This run uses the ASAP7 PDK with modified .lib files. The gates' delay, capacitance and power values were changed, so the results differ from those of the original ASAP7. The other PDK files (.lef, .gds, wire RC) are unchanged.

[src/rtl/pipe_hazard_ctrl.sv]
// Purpose: central stall/flush scheduler that merges the load-use, multi-cycle EX and exception sources into one freeze vector.
// Latency: stall is same-cycle combinational; flush/new_pc/ex_cancel/ex_timeout appear one cycle after the deciding cycle.
// Backpressure: none accepted; the freeze vector itself is the backpressure this block applies to the pipeline.
module pipe_hazard_ctrl #(
  parameter int                ADDR_W      = 32,
  parameter int                TIMEOUT_CYC = 64,
  parameter logic [ADDR_W-1:0] TO_VECTOR   = 32'hBFC0_0380,
  parameter int                CNT_W       = 32
) (
  input  logic              clk,
  input  logic              rst,
  input  logic              stall_req_id,
  input  logic              ex_start,
  input  logic              ex_done,
  input  logic              exc_req,
  input  logic [ADDR_W-1:0] exc_addr,
  output logic [5:0]        stall,
  output logic              flush,
  output logic [ADDR_W-1:0] new_pc,
  output logic              ex_cancel,
  output logic              ex_timeout,
  output logic [CNT_W-1:0]  stall_cnt
);

  localparam int WC_W = $clog2(TIMEOUT_CYC);
  localparam logic [WC_W-1:0] WAIT_LAST = WC_W'(TIMEOUT_CYC - 1);

  // Freeze patterns: everything, front end up to EX, front end up to ID.
  localparam logic [5:0] STALL_ALL = 6'b111111;
  localparam logic [5:0] STALL_EX  = 6'b001111;
  localparam logic [5:0] STALL_ID  = 6'b000111;

  typedef enum logic [1:0] {
    S_RUN,
    S_WAIT_EX,
    S_FLUSH
  } state_t;

  state_t            state_q, state_d;
  logic [WC_W-1:0]   wait_cnt_q, wait_cnt_d;
  logic [ADDR_W-1:0] new_pc_q, new_pc_d;
  logic              flush_q, flush_d;
  logic              ex_cancel_q, ex_cancel_d;
  logic              ex_timeout_q, ex_timeout_d;
  logic [CNT_W-1:0]  stall_cnt_q, stall_cnt_d;
  logic [5:0]        stall_c;

  // Next-state, freeze vector and registered-pulse decisions from state and requests.
  always_comb begin
    state_d      = state_q;
    wait_cnt_d   = wait_cnt_q;
    new_pc_d     = new_pc_q;
    flush_d      = 1'b0;
    ex_cancel_d  = 1'b0;
    ex_timeout_d = 1'b0;
    stall_c      = '0;
    case (state_q)
      S_RUN: begin
        if (exc_req) begin
          stall_c  = STALL_ALL;
          new_pc_d = exc_addr;
          flush_d  = 1'b1;
          state_d  = S_FLUSH;
        end else if (ex_start && !ex_done) begin
          stall_c    = STALL_EX;
          wait_cnt_d = '0;
          state_d    = S_WAIT_EX;
        end else if (ex_start) begin
          // Zero-wait op: result arrives with the issue, nothing to hold.
          stall_c = '0;
        end else if (stall_req_id) begin
          stall_c = STALL_ID;
        end
      end
      S_WAIT_EX: begin
        if (exc_req) begin
          stall_c     = STALL_ALL;
          new_pc_d    = exc_addr;
          flush_d     = 1'b1;
          ex_cancel_d = 1'b1;
          state_d     = S_FLUSH;
        end else if (ex_done) begin
          // Done wins over a coincident watchdog expiry.
          state_d = S_RUN;
        end else if (wait_cnt_q == WAIT_LAST) begin
          stall_c      = STALL_ALL;
          new_pc_d     = TO_VECTOR;
          flush_d      = 1'b1;
          ex_cancel_d  = 1'b1;
          ex_timeout_d = 1'b1;
          state_d      = S_FLUSH;
        end else begin
          stall_c    = STALL_EX;
          wait_cnt_d = wait_cnt_q + 1'b1;
        end
      end
      S_FLUSH: begin
        // Single redirect cycle; a still-pending exception is retaken from RUN.
        state_d = S_RUN;
      end
      default: begin
        state_d = S_RUN;
      end
    endcase
  end

  // Freeze vector is forced idle while reset is held so nothing moves during reset.
  always_comb begin
    stall = rst ? stall_c : 6'b0;
  end

  // Saturating count of frozen cycles.
  always_comb begin
    stall_cnt_d = stall_cnt_q;
    if ((stall != 6'b0) && (stall_cnt_q != {CNT_W{1'b1}})) begin
      stall_cnt_d = stall_cnt_q + CNT_W'(1);
    end
  end

  // State, wait counter and registered outputs.
  always_ff @(posedge clk or negedge rst) begin
    if (!rst) begin
      state_q      <= S_RUN;
      wait_cnt_q   <= '0;
      new_pc_q     <= '0;
      flush_q      <= 1'b0;
      ex_cancel_q  <= 1'b0;
      ex_timeout_q <= 1'b0;
      stall_cnt_q  <= '0;
    end else begin
      state_q      <= state_d;
      wait_cnt_q   <= wait_cnt_d;
      new_pc_q     <= new_pc_d;
      flush_q      <= flush_d;
      ex_cancel_q  <= ex_cancel_d;
      ex_timeout_q <= ex_timeout_d;
      stall_cnt_q  <= stall_cnt_d;
    end
  end

  assign flush      = flush_q;
  assign new_pc     = new_pc_q;
  assign ex_cancel  = ex_cancel_q;
  assign ex_timeout = ex_timeout_q;
  assign stall_cnt  = stall_cnt_q;

endmodule

[config.mk]
export PLATFORM = asap7
export DESIGN_NAME = pipe_hazard_ctrl
export DESIGN_NICKNAME = d
export VERILOG_FILES = /design/src/rtl/pipe_hazard_ctrl.sv
export SDC_FILE = /design/constraint.sdc
export NUM_CORES = 1
export LEC_CHECK = 0
export ABC_AREA = 1
export BUFFER_PORTS_ARGS = -buffer_cell BUFx2_ASAP7_75t_R
export CAP_MARGIN = 25
export CORE_MARGIN = 0.75
export CORE_UTILIZATION = 47
export CORNER = WC
export CTS_BUF_LIST = BUFx4_ASAP7_75t_R BUFx8_ASAP7_75t_R
export DETAILED_ROUTE_END_ITERATION = 6
export GPL_TIMING_DRIVEN = 1
export PLACE_DENSITY = 0.79
export SLEW_MARGIN = 10
export SYNTH_ARGS = -nofsm -noshare
export SYNTH_HDL_FRONTEND = slang
export SYNTH_SLANG_ARGS = --single-unit
export WC_NLDM_LIB_FILES = /design/modified/asap7sc7p5t_AO_RVT_SS_nldm_211120.lib /design/modified/asap7sc7p5t_INVBUF_RVT_SS_nldm_220122.lib /design/modified/asap7sc7p5t_OA_RVT_SS_nldm_211120.lib /design/modified/asap7sc7p5t_SIMPLE_RVT_SS_nldm_211120.lib /design/modified/asap7sc7p5t_SEQ_RVT_SS_nldm_220123.lib
[constraint.sdc]
# times in ps, capacitances in fF
create_clock -name clk -period 1120 [get_ports clk]
set_input_delay 336 -clock clk [delete_from_list [all_inputs] [get_ports clk]]
set_output_delay 336 -clock clk [all_outputs]
set_load 2 [all_outputs]
[asap7_excerpts/config.mk]
# From asap7/config.mk (excerpt)
# A value set with ?= is a default, which the design's own settings replace.
export DONT_USE_CELLS          = *x1p*_ASAP7* *xp*_ASAP7*
export DONT_USE_CELLS          += SDF* ICG*
export MIN_ROUTING_LAYER       ?= M2
export MIN_CLK_ROUTING_LAYER   ?= M4
export MAX_ROUTING_LAYER       ?= M7
[asap7_excerpts/tech.lef]
# From asap7/lef/asap7_tech_1x_201209.lef (excerpt)
LAYER M2
  TYPE ROUTING ;
  DIRECTION HORIZONTAL ;
  WIDTH 0.018 ;
  PITCH 0.045 0.036 ;
END M2
LAYER M3
  TYPE ROUTING ;
  DIRECTION VERTICAL ;
  PITCH 0.036 ;
  WIDTH 0.018 ;
END M3
LAYER M4
  TYPE ROUTING ;
  DIRECTION HORIZONTAL ;
  PITCH 0.048 ;
  WIDTH 0.024 ;
END M4
LAYER M5
  TYPE ROUTING ;
  DIRECTION VERTICAL ;
  PITCH 0.048 ;
  WIDTH 0.024 ;
END M5
LAYER M6
  TYPE ROUTING ;
  DIRECTION HORIZONTAL ;
  PITCH 0.064 ;
  WIDTH 0.032 ;
END M6
LAYER M7
  TYPE ROUTING ;
  DIRECTION VERTICAL ;
  PITCH 0.064 ;
  WIDTH 0.032 ;
  TYPE ROUTING ;
  DIRECTION VERTICAL ;
END M7
# From asap7/lef/asap7sc7p5t_28_R_1x_220121a.lef (excerpt)
SITE asap7sc7p5t
  CLASS CORE ;
  SIZE 0.054 BY 0.270 ;
END asap7sc7p5t
[asap7_excerpts/setRC.tcl]
# From asap7/setRC.tcl (excerpt)
# Resistance in kohm and capacitance in fF, per um of wire. Final timing uses extracted values instead.
set_layer_rc -layer M2 -resistance 4.62311E-02 -capacitance 1.84542E-01
set_layer_rc -layer M3 -resistance 3.63251E-02 -capacitance 1.53955E-01
set_layer_rc -layer M4 -resistance 2.03083E-02 -capacitance 1.89434E-01
set_layer_rc -layer M5 -resistance 1.93005E-02 -capacitance 1.71593E-01
set_layer_rc -layer M6 -resistance 1.18619E-02 -capacitance 1.76146E-01
set_layer_rc -layer M7 -resistance 1.25311E-02 -capacitance 1.47030E-01
set_wire_rc -signal -resistance 3.23151E-02 -capacitance 1.73323E-01
set_wire_rc -clock -resistance 5.13971E-02 -capacitance 1.44549E-01
[asap7_excerpts/modified/cells.lib]
/* modified .lib (not the original values) */
/* An excerpt, not the whole library; the values are the modified ones that the flow read. Cells:
   for some kinds of gate, the type with the most instances after synthesis (run 1). It also covers
   part of the worst setup path after synthesis (run 1). Delay tables are given for some arcs of
   that path, cut to the rows and columns near its slews and loads. Of an arc's conditions, only
   those that set its delay on the path are kept. Further tables are examples, with their first few
   index points only. All files have the units and conditions of the first. Other cells, attributes
   and tables are omitted. */
/* /design/modified/asap7sc7p5t_AO_RVT_SS_nldm_211120.lib (modified) */
library (asap7sc7p5t_AO_RVT_SS_nldm_211120) {
  delay_model : table_lookup;
  capacitive_load_unit (1,ff);
  leakage_power_unit : "1pW";
  time_unit : "1ps";
  voltage_unit : "1V";
  nom_voltage : 0.63;
  lu_table_template (delay_template_7x7_x1) {
    variable_1 : input_net_transition;
    variable_2 : total_output_net_capacitance;
  }
  power_lut_template (power_template_7x7_x1) {
    variable_1 : input_transition_time;
    variable_2 : total_output_net_capacitance;
  }
  cell (AOI21x1_ASAP7_75t_R) {
    area : 0.11664;
    leakage_power () {
      value : 1555.54;
    }
    pin (Y) {
      direction : output;
      function : "(!A1 * !B) + (!A2 * !B)";
      timing () {
        related_pin : "B";
        timing_sense : negative_unate;
        timing_type : combinational;
        when : "(A1 * !A2)";
        cell_rise (delay_template_7x7_x1) {
          index_1 ("20, 40");
          index_2 ("1.44, 2.88, 5.76");
          values ( \
            "20.0778, 27.8103, 43.0737", \
            "25.1964, 33.0225, 48.3931" \
          );
        }
      }
      internal_power () {
        related_pin : "B";
        when : "(!A1 * !A2)";
        rise_power (power_template_7x7_x1) {
          index_1 ("5, 10, 20");
          index_2 ("0.36, 0.72, 1.44");
          values ( \
            "0.148482, 0.150301, 0.152069", \
            "0.145924, 0.146888, 0.14939", \
            "0.14297, 0.14392, 0.145025" \
          );
        }
      }
    }
    pin (A1) {
      direction : input;
      capacitance : 0.998566;
    }
    pin (A2) {
      direction : input;
      capacitance : 0.858791;
    }
    pin (B) {
      direction : input;
      capacitance : 1.03436;
    }
  }
}
/* /design/modified/asap7sc7p5t_INVBUF_RVT_SS_nldm_220122.lib (modified) */
library (asap7sc7p5t_INVBUF_RVT_SS_nldm_211120) {
  lu_table_template (delay_template_7x7_x1) {
    variable_1 : input_net_transition;
    variable_2 : total_output_net_capacitance;
  }
  cell (BUFx12f_ASAP7_75t_R) {
    area : 0.26244;
    pin (Y) {
      direction : output;
      function : "A";
      timing () {
        related_pin : "A";
        timing_sense : positive_unate;
        timing_type : combinational;
        cell_rise (delay_template_7x7_x1) {
          index_1 ("10, 20, 40");
          index_2 ("5.76, 11.52");
          values ( \
            "24.8748, 29.168", \
            "28.8397, 33.1049", \
            "35.9155, 40.2202" \
          );
        }
      }
    }
    pin (A) {
      direction : input;
      capacitance : 1.63184;
    }
  }
  cell (BUFx6f_ASAP7_75t_R) {
    area : 0.1458;
    leakage_power () {
      value : 2489.39;
    }
    pin (Y) {
      direction : output;
      function : "A";
    }
    pin (A) {
      direction : input;
      capacitance : 0.83943;
    }
  }
  cell (INVx1_ASAP7_75t_R) {
    area : 0.04374;
    leakage_power () {
      value : 565.726;
    }
    pin (Y) {
      direction : output;
      function : "!A";
      timing () {
        related_pin : "A";
        timing_sense : negative_unate;
        timing_type : combinational;
        cell_rise (delay_template_7x7_x1) {
          index_1 ("5, 10");
          index_2 ("0.72, 1.44");
          values ( \
            "11.9232, 17.548", \
            "14.0466, 19.7101" \
          );
        }
      }
    }
    pin (A) {
      direction : input;
      capacitance : 0.561403;
    }
  }
}
/* /design/modified/asap7sc7p5t_OA_RVT_SS_nldm_211120.lib (modified) */
library (asap7sc7p5t_OA_RVT_SS_nldm_211120) {
  lu_table_template (delay_template_7x7_x1) {
    variable_1 : input_net_transition;
    variable_2 : total_output_net_capacitance;
  }
  cell (OAI21x1_ASAP7_75t_R) {
    area : 0.11664;
    leakage_power () {
      value : 1431.91;
    }
    pin (Y) {
      direction : output;
      function : "(!A1 * !A2) + (!B)";
      timing () {
        related_pin : "A1";
        timing_sense : negative_unate;
        timing_type : combinational;
        cell_rise (delay_template_7x7_x1) {
          index_1 ("5, 10");
          index_2 ("0.72, 1.44, 2.88");
          values ( \
            "13.4498, 17.6116, 25.8074", \
            "14.7054, 18.8474, 27.1022" \
          );
        }
      }
    }
    pin (A1) {
      direction : input;
      capacitance : 0.904851;
    }
    pin (A2) {
      direction : input;
      capacitance : 0.769443;
    }
    pin (B) {
      direction : input;
      capacitance : 1.02745;
    }
  }
}
/* /design/modified/asap7sc7p5t_SIMPLE_RVT_SS_nldm_211120.lib (modified) */
library (asap7sc7p5t_SIMPLE_RVT_SS_nldm_211120) {
  lu_table_template (delay_template_7x7_x1) {
    variable_1 : input_net_transition;
    variable_2 : total_output_net_capacitance;
  }
  power_lut_template (power_template_7x7_x1) {
    variable_1 : input_transition_time;
    variable_2 : total_output_net_capacitance;
  }
  cell (AND3x1_ASAP7_75t_R) {
    area : 0.08748;
    leakage_power () {
      value : 964.992;
    }
    pin (Y) {
      direction : output;
      function : "(A * B * C)";
      timing () {
        related_pin : "B";
        timing_sense : positive_unate;
        timing_type : combinational;
        cell_rise (delay_template_7x7_x1) {
          index_1 ("10, 20, 40");
          index_2 ("0.72, 1.44, 2.88");
          values ( \
            "37.3799, 43.6887, 54.6515", \
            "39.9767, 46.2626, 57.2354", \
            "45.0247, 51.2765, 62.2318" \
          );
        }
      }
    }
    pin (A) {
      direction : input;
      capacitance : 0.510261;
    }
    pin (B) {
      direction : input;
      capacitance : 0.475354;
    }
    pin (C) {
      direction : input;
      capacitance : 0.474619;
    }
  }
  cell (NAND2x1_ASAP7_75t_R) {
    area : 0.08748;
    leakage_power () {
      value : 632.338;
    }
    pin (Y) {
      direction : output;
      function : "(!A) + (!B)";
      timing () {
        related_pin : "A";
        timing_sense : negative_unate;
        timing_type : combinational;
        cell_rise (delay_template_7x7_x1) {
          index_1 ("5, 10");
          index_2 ("0.72, 1.44, 2.88");
          values ( \
            "21.4366, 28.2339, 41.542", \
            "23.7912, 30.6469, 44.0102" \
          );
        }
      }
    }
    pin (A) {
      direction : input;
      capacitance : 0.869405;
    }
    pin (B) {
      direction : input;
      capacitance : 0.868977;
    }
  }
  cell (NOR2x1_ASAP7_75t_R) {
    area : 0.08748;
    leakage_power () {
      value : 784.467;
    }
    pin (Y) {
      direction : output;
      function : "(!A * !B)";
      timing () {
        related_pin : "A";
        timing_sense : negative_unate;
        timing_type : combinational;
        cell_rise (delay_template_7x7_x1) {
          index_1 ("5, 10");
          index_2 ("0.72, 1.44, 2.88");
          values ( \
            "15.7575, 21.0121, 31.4067", \
            "17.6018, 22.8954, 33.3326" \
          );
        }
      }
      internal_power () {
        related_pin : "B";
        rise_power (power_template_7x7_x1) {
          index_1 ("5, 10, 20");
          index_2 ("0.72, 1.44");
          values ( \
            "0.0931128, 0.0944679", \
            "0.0906162, 0.0922418", \
            "0.0886023, 0.0899246" \
          );
        }
      }
    }
    pin (A) {
      direction : input;
      capacitance : 0.658143;
    }
    pin (B) {
      direction : input;
      capacitance : 0.668958;
    }
  }
  cell (OR2x2_ASAP7_75t_R) {
    area : 0.08748;
    leakage_power () {
      value : 787.441;
    }
    pin (Y) {
      direction : output;
      function : "(A) + (B)";
      timing () {
        related_pin : "B";
        timing_sense : positive_unate;
        timing_type : combinational;
        cell_rise (delay_template_7x7_x1) {
          index_1 ("40, 80");
          index_2 ("1.44, 2.88");
          values ( \
            "33.6772, 38.411", \
            "43.0489, 47.9848" \
          );
        }
      }
    }
    pin (A) {
      direction : input;
      capacitance : 0.439922;
    }
    pin (B) {
      direction : input;
      capacitance : 0.452744;
    }
  }
  cell (TIEHIx1_ASAP7_75t_R) {
    area : 0.04374;
    leakage_power () {
      value : 0.462693;
    }
    pin (H) {
      direction : output;
      function : "1";
    }
  }
  cell (XOR2x2_ASAP7_75t_R) {
    area : 0.16038;
    leakage_power () {
      value : 2534.48;
    }
    pin (Y) {
      direction : output;
      function : "(A * !B) + (!A * B)";
      timing () {
        related_pin : "A";
        timing_sense : positive_unate;
        timing_type : combinational;
        when : "!B";
        cell_rise (delay_template_7x7_x1) {
          index_1 ("5, 10");
          index_2 ("1.44, 2.88, 5.76");
          values ( \
            "39.5239, 46.8292, 59.4163", \
            "41.2666, 48.5564, 61.1346" \
          );
        }
      }
    }
    pin (A) {
      direction : input;
      capacitance : 0.626969;
    }
    pin (B) {
      direction : input;
      capacitance : 0.666855;
    }
  }
}
/* /design/modified/asap7sc7p5t_SEQ_RVT_SS_nldm_220123.lib (modified) */
library (asap7sc7p5t_SEQ_RVT_SS_nldm_220123) {
  lu_table_template (delay_template_7x7) {
    variable_1 : input_net_transition;
    variable_2 : total_output_net_capacitance;
  }
  power_lut_template (passive_power_template_7x1) {
    variable_1 : input_transition_time;
  }
  cell (DFFASRHQNx1_ASAP7_75t_R) {
    area : 0.37908;
    leakage_power () {
      value : 2763.03;
    }
    pin (QN) {
      direction : output;
      function : "IQN";
      timing () {
        related_pin : "CLK";
        timing_sense : non_unate;
        timing_type : rising_edge;
        cell_rise (delay_template_7x7) {
          index_1 ("5, 10");
          index_2 ("0.72, 1.44, 2.88");
          values ( \
            "66.3618, 73.5169, 85.3815", \
            "67.9827, 75.1508, 87.0119" \
          );
        }
      }
    }
    pin (CLK) {
      direction : input;
      capacitance : 0.286428;
      internal_power () {
        when : "(!D * !RESETN * !SETN * !QN)";
        rise_power (passive_power_template_7x1) {
          index_1 ("5, 10, 20");
          values ( \
            "0.116747, 0.115883, 0.114513" \
          );
        }
      }
    }
    pin (D) {
      direction : input;
      capacitance : 0.348355;
    }
    pin (RESETN) {
      direction : input;
      capacitance : 0.464657;
    }
    pin (SETN) {
      direction : input;
      capacitance : 0.677431;
    }
    ff (IQN,IQNN) {
      clear : "!SETN";
      clocked_on : "CLK";
      next_state : "!D";
      preset : "!RESETN";
    }
  }
}
Results with the modified .lib:
== Yosys cells after proc, flatten, opt, wreduce, memory -nomap -nowiden ==
Index checks and enable logic that the tools add are counted.

* Flip-flop bits (word level): 75
* Output and inout port bits: 73
* Logic and storage cells: 65
* Bits of input ports: 38

* Equal/unequal tests: 13
* $add $sub $neg: 2
* Reduce and logical (&&, ||, !) cells: 9
* Mux-type cells: 34

{| class="wikitable"
|+ Operators with widths
! operator !! count
|-
| $mux W32 || 4
|-
| $pmux W32 S2 || 1
|-
| $mux W6 || 10
|-
| $add A32 B1 Y32 const B || 1
|-
| $ne A32 B32 Y1 const B || 1
|-
| $pmux W6 S2 || 2
|-
| $ne A2 B2 Y1 const B || 6
|-
| $mux W2 || 5
|-
| $ne A3 B3 Y1 const B || 3
|-
| $mux W1 || 7
|-
| $add A6 B1 Y6 const B || 1
|-
| $eq A6 B6 Y1 const B || 1
|-
| $mux W3 || 2
|-
| $reduce_and A6 Y1 || 1
|-
| $reduce_bool A6 Y1 || 1
|-
| $mux W4 || 1
|-
| $ne A4 B4 Y1 const B || 1
|-
| $pmux W2 S2 || 1
|-
| $reduce_and A4 Y1 || 1
|-
| $eq A2 B1 Y1 const B || 1
|-
| $logic_and A1 B1 Y1 || 2
|-
| $logic_not A2 Y1 || 1
|-
| $pmux W1 S2 || 1
|-
| $reduce_and A2 Y1 || 1
|-
| 2 further kinds || 2
|}

== Depth between registers and ports, before layout ==
Gate-level depths: netlist (run 1).

* Word-level depth: 8
* Gate-level depth with buffers: 10
* Gate-level depth less buffers: 8

== Worst setup path before layout (run 1) ==
OpenSTA, ideal clock, no wires.

* Path type: in2out
* Start: in exc_req
* End: out stall[5]
* Path buffers: 2
* Arrival time: 604.4 ps
* Path slack: 179.6 ps
* Data required time: 784.0 ps
* Stages: 9
* Path through: INVx1 -> AND3x1 -> INVx1 -> AOI21x1 -> OR2x2 -> BUFx12f -> INVx3 -> AND2x2 -> BUFx2

* Cells in the longest elaborated chain, start to end: 3
* Elaborated cells between the ends (all ways): 4
* Classes of those cells: mux: 4

{| class="wikitable"
|+ RTL lines
! element !! RTL line !! RTL
|-
| start, declared || 15 || <nowiki>input logic exc_req,</nowiki>
|-
| $mux W6, on equally long branches || 76, 59 ||
|-
| $pmux W6 S2 (*) || 57 || <nowiki>case (state_q)</nowiki>
|-
| $mux W6 (*) || 109 || <nowiki>stall = rst ? stall_c : 6'b0;</nowiki>
|-
| end, declared || 17 || <nowiki>output logic [5:0] stall,</nowiki>
|}

Every way passes the cells marked *; elsewhere a longest branch is shown, timed or not.

== Worst setup path in the final report (run 1) ==
* Start: in exc_req
* End: out stall[0]

Same word-level chain as after synthesis.

== Cells and area after synthesis (run 1), for the excerpt's cell types ==
{| class="wikitable"
|+ Instances and area
! library cell !! count !! area (um2)
|-
| INVx1 || 104 || 4.549
|-
| DFFASRHQNx1 || 75 || 28.431
|-
| NOR2x1 || 70 || 6.124
|-
| NAND2x1 || 43 || 3.762
|-
| AOI21x1 || 40 || 4.666
|-
| AND3x1 || 31 || 2.712
|-
| OAI21x1 || 10 || 1.166
|-
| OR2x2 || 10 || 0.875
|-
| BUFx6f || 9 || 1.312
|-
| XOR2x2 || 7 || 1.123
|-
| BUFx12f || 2 || 0.525
|-
| TIEHIx1 || 1 || 0.044
|-
| other types (18) || 110 || 11.766
|-
| total || 512 || 67.053
|}

== Worst setup path after synthesis (run 1), arc by arc ==
OpenSTA, ideal clock, no wires.

* Path type: in2out
* Arrival at the input port: 336.0 ps

{| class="wikitable"
|+ Arcs
! library cell !! arc !! transitions !! input transition (ps) !! fanout !! load capacitance (fF) !! arc delay (ps) !! arrival at the output (ps)
|-
| INVx1 || A -> Y || fall -> rise || 0.0 || 2 || 0.88 || 11.0 || 347.0
|-
| AND3x1 || B -> Y || rise -> rise || 18.9 || 2 || 1.04 || 42.5 || 389.5
|-
| INVx1 || A -> Y || rise -> fall || 26.1 || 1 || 1.03 || 20.0 || 409.5
|-
| AOI21x1 || B -> Y || fall -> rise || 20.5 || 8 || 5.38 || 41.2 || 450.7
|-
| OR2x2 || B -> Y || rise -> rise || 71.6 || 1 || 1.63 || 41.7 || 492.4
|-
| BUFx12f || A -> Y || rise -> rise || 18.2 || 7 || 5.61 || 28.0 || 520.4
|-
| INVx3 || A -> Y || rise -> fall || 15.1 || 2 || 0.80 || 10.4 || 530.8
|-
| AND2x2 || B -> Y || fall -> fall || 8.7 || 2 || 2.38 || 35.1 || 565.9
|-
| BUFx2 || A -> Y || fall -> fall || 21.4 || 1 || 2.00 || 38.4 || 604.4
|}

* Arrival time: 604.4 ps
* Data required time: 784.0 ps
* Path slack: 179.6 ps

Results with the modified .lib:
==> results.md, run 1 <==
- Status: completed
- Vias in the first global route: 4614
- Reg2Reg Depth: 7
- Worst setup path category: input port to output pin
- Number of synthesized register bits: between 70 and 80
- Core footprint: 142 µm²
- Minimum clock period: 1035 ps
- Resize count post-CTS: 0
- GRT Util Overall: under 10%
- Clk root buf: BUFx4
- GR Overflow Total: 0
- Gate Count Post-Synth: between 500 and 600
- Final setup margin: 85.2 ps
- Net switching power: 0.0760 mW
- Setup TNS: 0 ps
- Final instance area: 80.1 µm²
- CP Launch Type: input port
- Max Clock Freq: 0.966 GHz
- Fin crit share: between 90% and 100%
- Reg clk slew, reported paths: 37 ps
- Dpl hpwl: 1030 µm
- CP peak stage delay: 112 ps
- Hold Crit Depth: 1
- Rows: 44
- Pin count of the biggest net entering global routing: 50
- Routed len/inst: between 1.5 and 2 µm
- 1st-iter DRT viols: 106
- Num Clock Sinks: 75
- Worst min-delay path category: flip-flop to flip-flop
- Clock buffer depth: 2
- Layout cell share with drive strength beyond 1: approximately 25%
- Clk Latency, worst-skew pair: 98 ps
- Commonest non-fill, non-tap cells in the layout: BUFx2, INVx1, DFFASRHQNx1, TIEHIx1, NOR2x1
- CTS tree: built
- Layout Utilization: between 50% and 60%
- Die Wd: around 13 µm
- Port-buffer cells: 110
- Slew margin rel.: 24.3%
- H-tree depth: 3
- Pwr/cell area: 1890 nW/µm²
- Commonest non-fill, non-tap cell in the layout: BUFx2
- Endpoints failing setup: 0
- Gate power share: 44.8%
- M4 Track Usage GR: under 10%
- VDD IR-drop max: between 0.4 and 0.5 mV
- Sw Ratio: between 50% and 60%
- Critical R2R Capture: stall_cnt[0]
- FF-to-FF setup slack: 525 ps
- Drt total wl: 1310 µm
- CTS Buf Count: 9
- Global-route wire length before repair: 2130 µm
- Endpoint class of the critical path: output pin
- CP arrival: 699 ps
- Clock skew: 6.52 ps
- CP Cell Sequence: BUFx2 -> AND2x2 -> AOI21x1 -> OAI21x1 -> OAI21x1 -> INVx1 -> BUFx2
- Internal power: 0.0752 mW
- Crit Path Max Fanout: 23
- Tot Pwr: 0.152 mW
- # IOs: 111
- Routed vias/inst: 6.18
- Die footprint: about 180 µm²
- Die span in y: 13.4 µm
- Hold endpoint: new_pc[28]
- Slowest library cell on the worst path: AND2x2
- RSZ-0062 raised after global routing: no
- Post-DRT Antenna Nets: 0
- Seq pwr share: 35.2%
- Sequential area share after synthesis: 42.4%
- Pre-Repair DR Iteration Count: 3
- Final net count: 725
- Vias: 4824
- Final hold vios: 0
- WP data required: a little under 800 ps
- Synth cell types: 30
- Placed inst area: 78.5 µm²
- Final Max Slew Viols: 0
- Mapped Avg Cell Area: 0.131 µm²
- Place WS: ~84 ps
- Starting Density: 47.3%
- Post-CTS setup buffer count: 0
- Worst Min Path Start: new_pc[28]
- Remaining DRCs: 0
- M3 GRT Util: 18.8%
- GR peak layer: M2
- LEAKAGE: 468 nW
- Clock network fraction of total power: between 20% and 30%
- P&R area growth vs syn: 19.4%
- Max Cap Viol: 0
- Antenna diodes: 0
- Worst-Margin Slew: ~240 ps
- RR Startpoint: state_q[1]
- Yosys warnings: 1
- Cell Area, Synth: 67.1 µm²
- GR Util M2: 20.1%
- Hold-fix buffer count after cts: 0
- RePlAce Congestion: approximately 0.56
per-layer routing:
metal	wire length, µm	part of all wire (%)
M5	50	3.8
M4	136	10
M6	0	0
M7	0	0
M3	656	50
M2	469	36
stage by stage:
stage | hold WS [ps] | std cells
final | 72.6 | 780
after global routing | 74.3 | 780
after CTS | 72.4 | 780
after detailed placement | 72.1 | 764
after global placement | 72.5 | 764
after floorplan | 69.6 | 586
final cells by class:
type                    count  area [µm²]
repair buffers            113        8.47
clock buffers               9       0.919
tie cells                  75        3.28
inverters                 108        4.80
multi-input cells         305        31.0
fillers                   748        61.7
flip-flops and latches     75        28.4
clock inverters             7       0.612
well taps                  88        2.57
worst max path at each step:
stage / start / endpoint / slack, ps / cells past startpoint
3_5_place_dp: exc_req / stall[0] / 84 / 7
6_report: exc_req / stall[0] / 85 / 7
4_1_cts: exc_req / stall[0] / 84 / 7
5_1_grt: exc_req / stall[0] / 65 / 7
2_1_floorplan: exc_req / stall[5] / 180 / 9
3_3_place_gp: exc_req / stall[0] / 91 / 7
power groups by stage:
stage               registers (mW)  logic (mW)  clock network [mW]
detailed placement          0.0542      0.0683                   0
finish                      0.0533      0.0680              0.0304
global placement            0.0538      0.0672                   0
floorplan                   0.0513      0.0520                   0
global route                0.0546      0.0730              0.0333
CTS                         0.0535      0.0686              0.0309
critical path, delay by kind of cell:
family / cells / cell delay, ps
buffers and inverters: 3 / 161
AO/OA/AOI/OAI: 3 / 86
AND/OR/NAND/NOR: 1 / 112
sequential cells by signal, summed over array words and instances (netlist names):
name        flops
ex_cancel       1
ex_timeout      1
flush           1
new_pc         32
stall_cnt      32
state_q         2
wait_cnt_q      6
cell families after synthesis:
logic type      Yosys count  synth area share (%)
simple gates            198                  27.3
buf+inv                 131                  11.3
compound gates           99                  17.0
flops                    75                  42.4
xor+xnor                  8                  1.94
other cells               1                0.0652
synth_stat cells:
master / n / area (µm²)
AND2x2: 16 / 1.40
AND3x1: 31 / 2.71
AND4x1: 4 / 0.408
AND5x1: 1 / 0.117
AO21x1: 29 / 2.54
AO21x2: 1 / 0.102
AOI211x1: 6 / 1.05
AOI21x1: 40 / 4.67
AOI22x1: 12 / 1.75
BUFx12f: 2 / 0.525
BUFx2: 9 / 0.656
BUFx3: 2 / 0.175
BUFx4f: 1 / 0.117
BUFx6f: 9 / 1.31
DFFASRHQNx1: 75 / 28.4
INVx1: 104 / 4.55
INVx2: 3 / 0.175
INVx3: 1 / 0.0729
NAND2x1: 43 / 3.76
NAND2x2: 2 / 0.292
NOR2x1: 70 / 6.12
NOR2x2: 5 / 0.729
NOR3x1: 7 / 1.12
OA21x2: 1 / 0.102
OAI21x1: 10 / 1.17
OR2x2: 10 / 0.875
OR3x1: 9 / 0.787
TIEHIx1: 1 / 0.0437
XOR2x1: 1 / 0.175
XOR2x2: 7 / 1.12
(Power assumes the default switching activity.)
==> run 2: changes to the inputs <==
--- a/config.mk
+++ b/config.mk
@@ -9,3 +9,3 @@
 export BUFFER_PORTS_ARGS = -buffer_cell BUFx2_ASAP7_75t_R
-export CAP_MARGIN = 25
+export CAP_MARGIN = 0
 export CORE_MARGIN = 0.75
--- a/constraint.sdc
+++ b/constraint.sdc
@@ -4,2 +4,2 @@
 set_output_delay 336 -clock clk [all_outputs]
-set_load 2 [all_outputs]
+set_load 10 [all_outputs]
Results with the modified .lib:
==> results.md, run 2 (synthesis results as in run 1) <==
- Slowest library cell on the worst path: BUFx2 (was AND2x2)
- GR Overflow Total: 0 (unchanged)
- FF-to-FF setup slack: 465 ps (was 525 ps)
- Slew margin rel.: 21.1% (was 24.3%)
- Placed inst area: 78.8 µm² (was 78.5 µm²)
- CP Cell Sequence: BUFx2 -> INVx1 -> AND3x1 -> INVx1 -> AOI21x1 -> OR2x2 -> INVx3 -> AND2x2 -> BUFx2 (was BUFx2 -> AND2x2 -> AOI21x1 -> OAI21x1 -> OAI21x1 -> INVx1 -> BUFx2)
- 1st-iter DRT viols: 114 (was 106)
- Clk Latency, worst-skew pair: 99 ps (was 98 ps)
- Buf/Inv on CP: 5 (was 3)
- RePlAce Congestion: 0.550 (was 0.558)
- Final instance area: 80.3 µm² (was 80.1 µm²)
- Pin count of the biggest net entering global routing: 61 (was 50)
- Reg2Reg Depth: 9 (was 7)
- P&R area growth vs syn: 19.8% (was 19.4%)
- Num Clock Sinks: 75 (unchanged)
- CP arrival: 716 ps (was 699 ps)
- Die span in y: 13.4 µm (unchanged)
- Endpoints failing setup: 0 (unchanged)
- RR Startpoint: state_q[1] (unchanged)
- Cell family with most CP delay: buffers and inverters (unchanged)
- Global-route wire length before repair: 2160 µm (was 2130 µm)
- Status: completed (unchanged)
- Worst Min Path Start: new_pc[22] (was new_pc[28])
- Place WS: 71.7 ps (was 83.8 ps)
- Final hold vios: 0 (unchanged)
- Max Clock Freq: 0.950 GHz (was 0.966 GHz)
- Commonest non-fill, non-tap cell in the layout: BUFx2 (unchanged)
- Routed len/inst: 1.67 µm (was 1.68 µm)
- Critical R2R Capture: stall_cnt[25] (was stall_cnt[0])
- Fin crit share: 94.0% (was 92.4%)
- Clk root buf: BUFx4 (unchanged)
- Worst-Margin Slew: 252 ps (was 242 ps)
- VDD IR-drop max: 0.688 mV (was 0.496 mV)
- Die footprint: 181 µm² (unchanged)
- Post-DRT Antenna Nets: 0 (unchanged)
- Vias: 4790 (was 4824)
- M4 wire len: 139 µm (was 136 µm)
- Worst min-delay path category: flip-flop to flip-flop (unchanged)
- Commonest non-fill, non-tap cells in the layout: BUFx2, INVx1, DFFASRHQNx1, TIEHIx1, NOR2x1 (unchanged)
- Post-CTS setup buffer count: 0 (unchanged)
- Core footprint: 142 µm² (unchanged)
- Routed vias/inst: 6.13 (was 6.18)
- Dpl hpwl: 1030 µm (about the same)
- Pre-Repair DR Iteration Count: 3 (unchanged)
- Final net count: 727 (was 725)
- Max Cap Viol: 0 (unchanged)
- Rows: 44 (unchanged)
- M3 WL post-DR: 662 µm (was 656 µm)
- Clock skew: 8.90 ps (was 6.52 ps)
- Minimum clock period: 1052 ps (was 1035 ps)
- Endpoint class of the critical path: output pin (unchanged)
- Hold endpoint: new_pc[22] (was new_pc[28])
- Reg clk slew, reported paths: 38 ps (was 37 ps)
- Worst setup path category: input port to output pin (unchanged)
- Starting Density: 47.3% (unchanged)
- Vias in the first global route: 4706 (was 4614)
- Die Wd: 13.4 µm (unchanged)
- CP Launch Type: input port (unchanged)
- H-tree depth: 3 (unchanged)
- RSZ-0062 raised after global routing: no (unchanged)
- CP peak stage delay: 63 ps (was 112 ps)
- CTS Buf Count: 9 (unchanged)
- Final Max Slew Viols: 0 (unchanged)
- WP data required: 784 ps (about the same)
- Drt total wl: 1310 µm (about the same)
- Resize count post-CTS: 0 (unchanged)
- Port-buffer cells: 110 (unchanged)
- Hold-fix buffer count after cts: 0 (unchanged)
- Hold Crit Depth: 1 (unchanged)
- Crit Path Max Fanout: 23 (unchanged)
- M2 wire length: 465 µm (was 469 µm)
- CTS tree: built (unchanged)
- Clock buffer depth: 2 (unchanged)
- Layout cell share with drive strength beyond 1: 25.4% (was 25.3%)
- Pwr/cell area: 2390 nW/µm² (was 1890 nW/µm²)
- Antenna diodes: 0 (unchanged)
- GRT Util Overall: 9.39% (was 9.31%)
- Setup TNS: 0 ps (unchanged)
- LEAKAGE: 469 nW (was 468 nW)
- # IOs: 111 (unchanged)
- Final setup margin: 67.7 ps (was 85.2 ps)
- Remaining DRCs: 0 (unchanged)
- WHS: 72.4 ps (was 72.6 ps)
==> run 2: cell types whose count changed in the layout (fill, tap and decap cells not counted), sizes merged <==
cell,delta
BUF,+2
==> run 2: per-layer routing <==
| metal | part of all wire [%] | vias up | GRT usage (%) |
|---|---|---|---|
| M7 | 0 | - | 0 |
| M6 | 0 | 0 | 0 |
| M5 | 3.1 | 0 | 2.73 |
| M4 | 11 | 68 | 3.77 |
| M3 | 51 | 270 | 19.1 |
| M2 | 36 | 2593 | 20.4 |
| M1 | - | 1859 | - |
==> run 2: power by group <==
group | internal, mW | leakage [nW] | switching (mW)
sequential | 0.0387 | 119 | 0.0147
clock | 0.0106 | 13.3 | 0.0185
combinational | 0.0263 | 337 | 0.0831
total | 0.0756 | 469 | 0.116
==> run 2: worst max path at each step <==
stage               cells after the start    start  endpoint
finish                                  9  exc_req  stall[4]
global route                            9  exc_req  stall[4]
CTS                                     9  exc_req  stall[4]
detailed placement                      9  exc_req  stall[4]
global placement                        9  exc_req  stall[5]
floorplan                               9  exc_req  stall[5]
==> run 2: metrics by stage <==
step | instances | power [mW] | utilization, %
CTS | 782 | 0.193 | 56.6
global route | 782 | 0.201 | 56.6
global placement | 766 | 0.162 | 55.6
detailed placement | 766 | 0.164 | 55.6
finish | 782 | 0.192 | 56.6
floorplan | 586 | 0.145 | -
==> run 2: area by class of cell <==
cell class                 count  area [µm²]
fill                         740        61.5
multi-input combinational    305        31.0
sequential                    75        28.4
timing repair buffer         115        8.76
inverter                     108        4.80
tie                           75        3.28
tap                           88        2.57
clock buffer                   9       0.919
clock inverter                 7       0.554
==> run 3: changes to the inputs <==
PLACE_DENSITY = default   (was 0.79)
PLACE_DENSITY_LB_ADDON = 0.25   (was default)
REMOVE_ABC_BUFFERS = 1   (was default)
Results with the modified .lib:
==> results.md, run 3 (synthesis results as in run 1) <==
- Reg clk slew, reported paths: 33 ps (was 38 ps)
- CP arrival: 658 ps (was 716 ps)
- Setup TNS: 0 ps (unchanged)
- H-tree depth: 3 (unchanged)
- CP Cell Sequence: BUFx2 -> INVx1 -> AND3x1 -> INVx1 -> AOI21x1 -> OR2x2 -> INVx3 -> AND2x2 -> BUFx2 (unchanged)
- Worst Min Path Start: new_pc[31] (was new_pc[22])
- RR Startpoint: state_q[1] (unchanged)
- # IOs: 111 (unchanged)
- Final instance area: 80.2 µm² (was 80.3 µm²)
- Endpoints failing setup: 0 (unchanged)
- Post-CTS setup buffer count: 0 (unchanged)
- Routed vias/inst: 6.06 (was 6.13)
- Vias: 4736 (was 4790)
- VDD IR-drop max: 0.614 mV (was 0.688 mV)
- Slowest library cell on the worst path: BUFx2 (unchanged)
- Max Clock Freq: 1.01 GHz (was 0.950 GHz)
- Critical R2R Capture: stall_cnt[0] (was stall_cnt[25])
- Die span in y: 13.4 µm (unchanged)
- CTS tree: built (unchanged)
- P&R area growth vs syn: 19.6% (was 19.8%)
- GR Overflow Total: 0 (unchanged)
- LEAKAGE: 467 nW (was 469 nW)
- Dpl hpwl: 987 µm (was 1030 µm)
- Clk Latency, worst-skew pair: 96 ps (was 99 ps)
- WP data required: 784 ps (about the same)
- Pwr/cell area: 2370 nW/µm² (was 2390 nW/µm²)
- RSZ-0062 raised after global routing: no (unchanged)
- Starting Density: 47.3% (unchanged)
- Post-DRT Antenna Nets: 0 (unchanged)
- Num Clock Sinks: 75 (unchanged)
- Die Wd: 13.4 µm (unchanged)
- Final Max Slew Viols: 0 (unchanged)
- Pin count of the biggest net entering global routing: 55 (was 61)
- Routed len/inst: 1.63 µm (was 1.67 µm)
- 1st-iter DRT viols: 93 (was 114)
- FF-to-FF setup slack: 479 ps (was 465 ps)
- Die footprint: 181 µm² (unchanged)
- Slew margin rel.: 24.8% (was 21.1%)
- CP Launch Type: input port (unchanged)
- GRT Util Overall: 9.09% (was 9.39%)
- Minimum clock period: 994 ps (was 1052 ps)
- Crit Path Max Fanout: 8 (was 23)
- RePlAce Congestion: 0.532 (was 0.550)
- Port-buffer cells: 110 (unchanged)
- Pre-Repair DR Iteration Count: 3 (unchanged)
- Drt total wl: 1270 µm (was 1310 µm)
- Placed inst area: 78.8 µm² (unchanged)
- Resize count post-CTS: 0 (unchanged)
- Global-route wire length before repair: 2120 µm (was 2160 µm)
- Max Cap Viol: 0 (unchanged)
- Clock buffer depth: 2 (unchanged)
- Commonest non-fill, non-tap cells in the layout: BUFx2, INVx1, DFFASRHQNx1, TIEHIx1, NOR2x1 (unchanged)
- Core footprint: 142 µm² (unchanged)
- Endpoint class of the critical path: output pin (unchanged)
- Commonest non-fill, non-tap cell in the layout: BUFx2 (unchanged)
- Hold Crit Depth: 1 (unchanged)
- Final net count: 727 (unchanged)
- Worst-Margin Slew: 241 ps (was 252 ps)
- Fin crit share: 88.8% (was 94.0%)
- Hold-fix buffer count after cts: 0 (unchanged)
- Rows: 44 (unchanged)
- Hold endpoint: new_pc[31] (was new_pc[22])
- Worst min-delay path category: flip-flop to flip-flop (unchanged)
- Layout cell share with drive strength beyond 1: 25.4% (unchanged)
- Clk root buf: BUFx4 (unchanged)
- CP peak stage delay: 60 ps (was 63 ps)
- Vias in the first global route: 4696 (was 4706)
- Status: completed (unchanged)
- Remaining DRCs: 0 (unchanged)
- Antenna diodes: 0 (unchanged)
- CTS Buf Count: 9 (unchanged)
- Worst setup path category: input port to output pin (unchanged)
- Clock skew: 5.41 ps (was 8.90 ps)
- Reg2Reg Depth: 8 (was 9)
- Final hold vios: 0 (unchanged)
## run 3: changes by cell type in the layout (fill, tap and decap cells not counted)
cell	change
INVx2	+4
INVx4	-2
INVx5	-1
INVx3	-1
## run 3: critical path, delay by kind of cell
kind | cells | cell delay [ps]
compound gates | 1 | 46
simple gates | 3 | 128
buf+inv | 5 | 146
## run 3: per-stage QoR
step           std cells  setup WS (ps)  util, %  hold slack (ps)  power [mW]
2_1_floorplan        563           37.6        -             69.6       0.141
3_3_place_gp         766            131     55.6             72.6       0.163
3_5_place_dp         766            126     55.6             71.9       0.164
4_1_cts              782            125     56.6             73.2       0.192
5_1_grt              782            108     56.6             76.6       0.199
6_report             782            126     56.6             72.2       0.190
## run 3: report_power, final
| part | internal, mW | switching, mW |
|---|---|---|
| clock network | 0.0101 | 0.0171 |
| logic | 0.0262 | 0.0825 |
| registers | 0.0387 | 0.0146 |
| total | 0.0751 | 0.114 |
## run 3: worst max path at each step
| stage | start | to | slack, ps | cells after the start |
|---|---|---|---|---|
| 3_5_place_dp | ex_done | stall[2] | 126 | 7 |
| 6_report | exc_req | stall[4] | 126 | 9 |
| 2_1_floorplan | ex_done | stall[0] | 38 | 5 |
| 5_1_grt | ex_done | stall[0] | 108 | 7 |
| 3_3_place_gp | ex_done | stall[2] | 131 | 7 |
| 4_1_cts | ex_done | stall[2] | 125 | 7 |
## run 3: final cells by class
class / instances / area, µm²
multi-input combinational: 305 / 31.0
fill: 792 / 61.6
clock buffer: 9 / 0.919
timing repair buffer: 115 / 8.76
sequential: 75 / 28.4
inverter: 108 / 4.80
clock inverter: 7 / 0.437
tie: 75 / 3.28
tap: 88 / 2.57
## run 3: routing by layer
metal | vias up | routed length [µm] | GRT usage, %
M1 | 1860 | - | -
M2 | 2560 | 474 | 19.5
M3 | 243 | 640 | 18.4
M4 | 73 | 101 | 2.88
M5 | 0 | 57 | 3.76
M6 | 0 | 0 | 0
M7 | - | 0 | 0
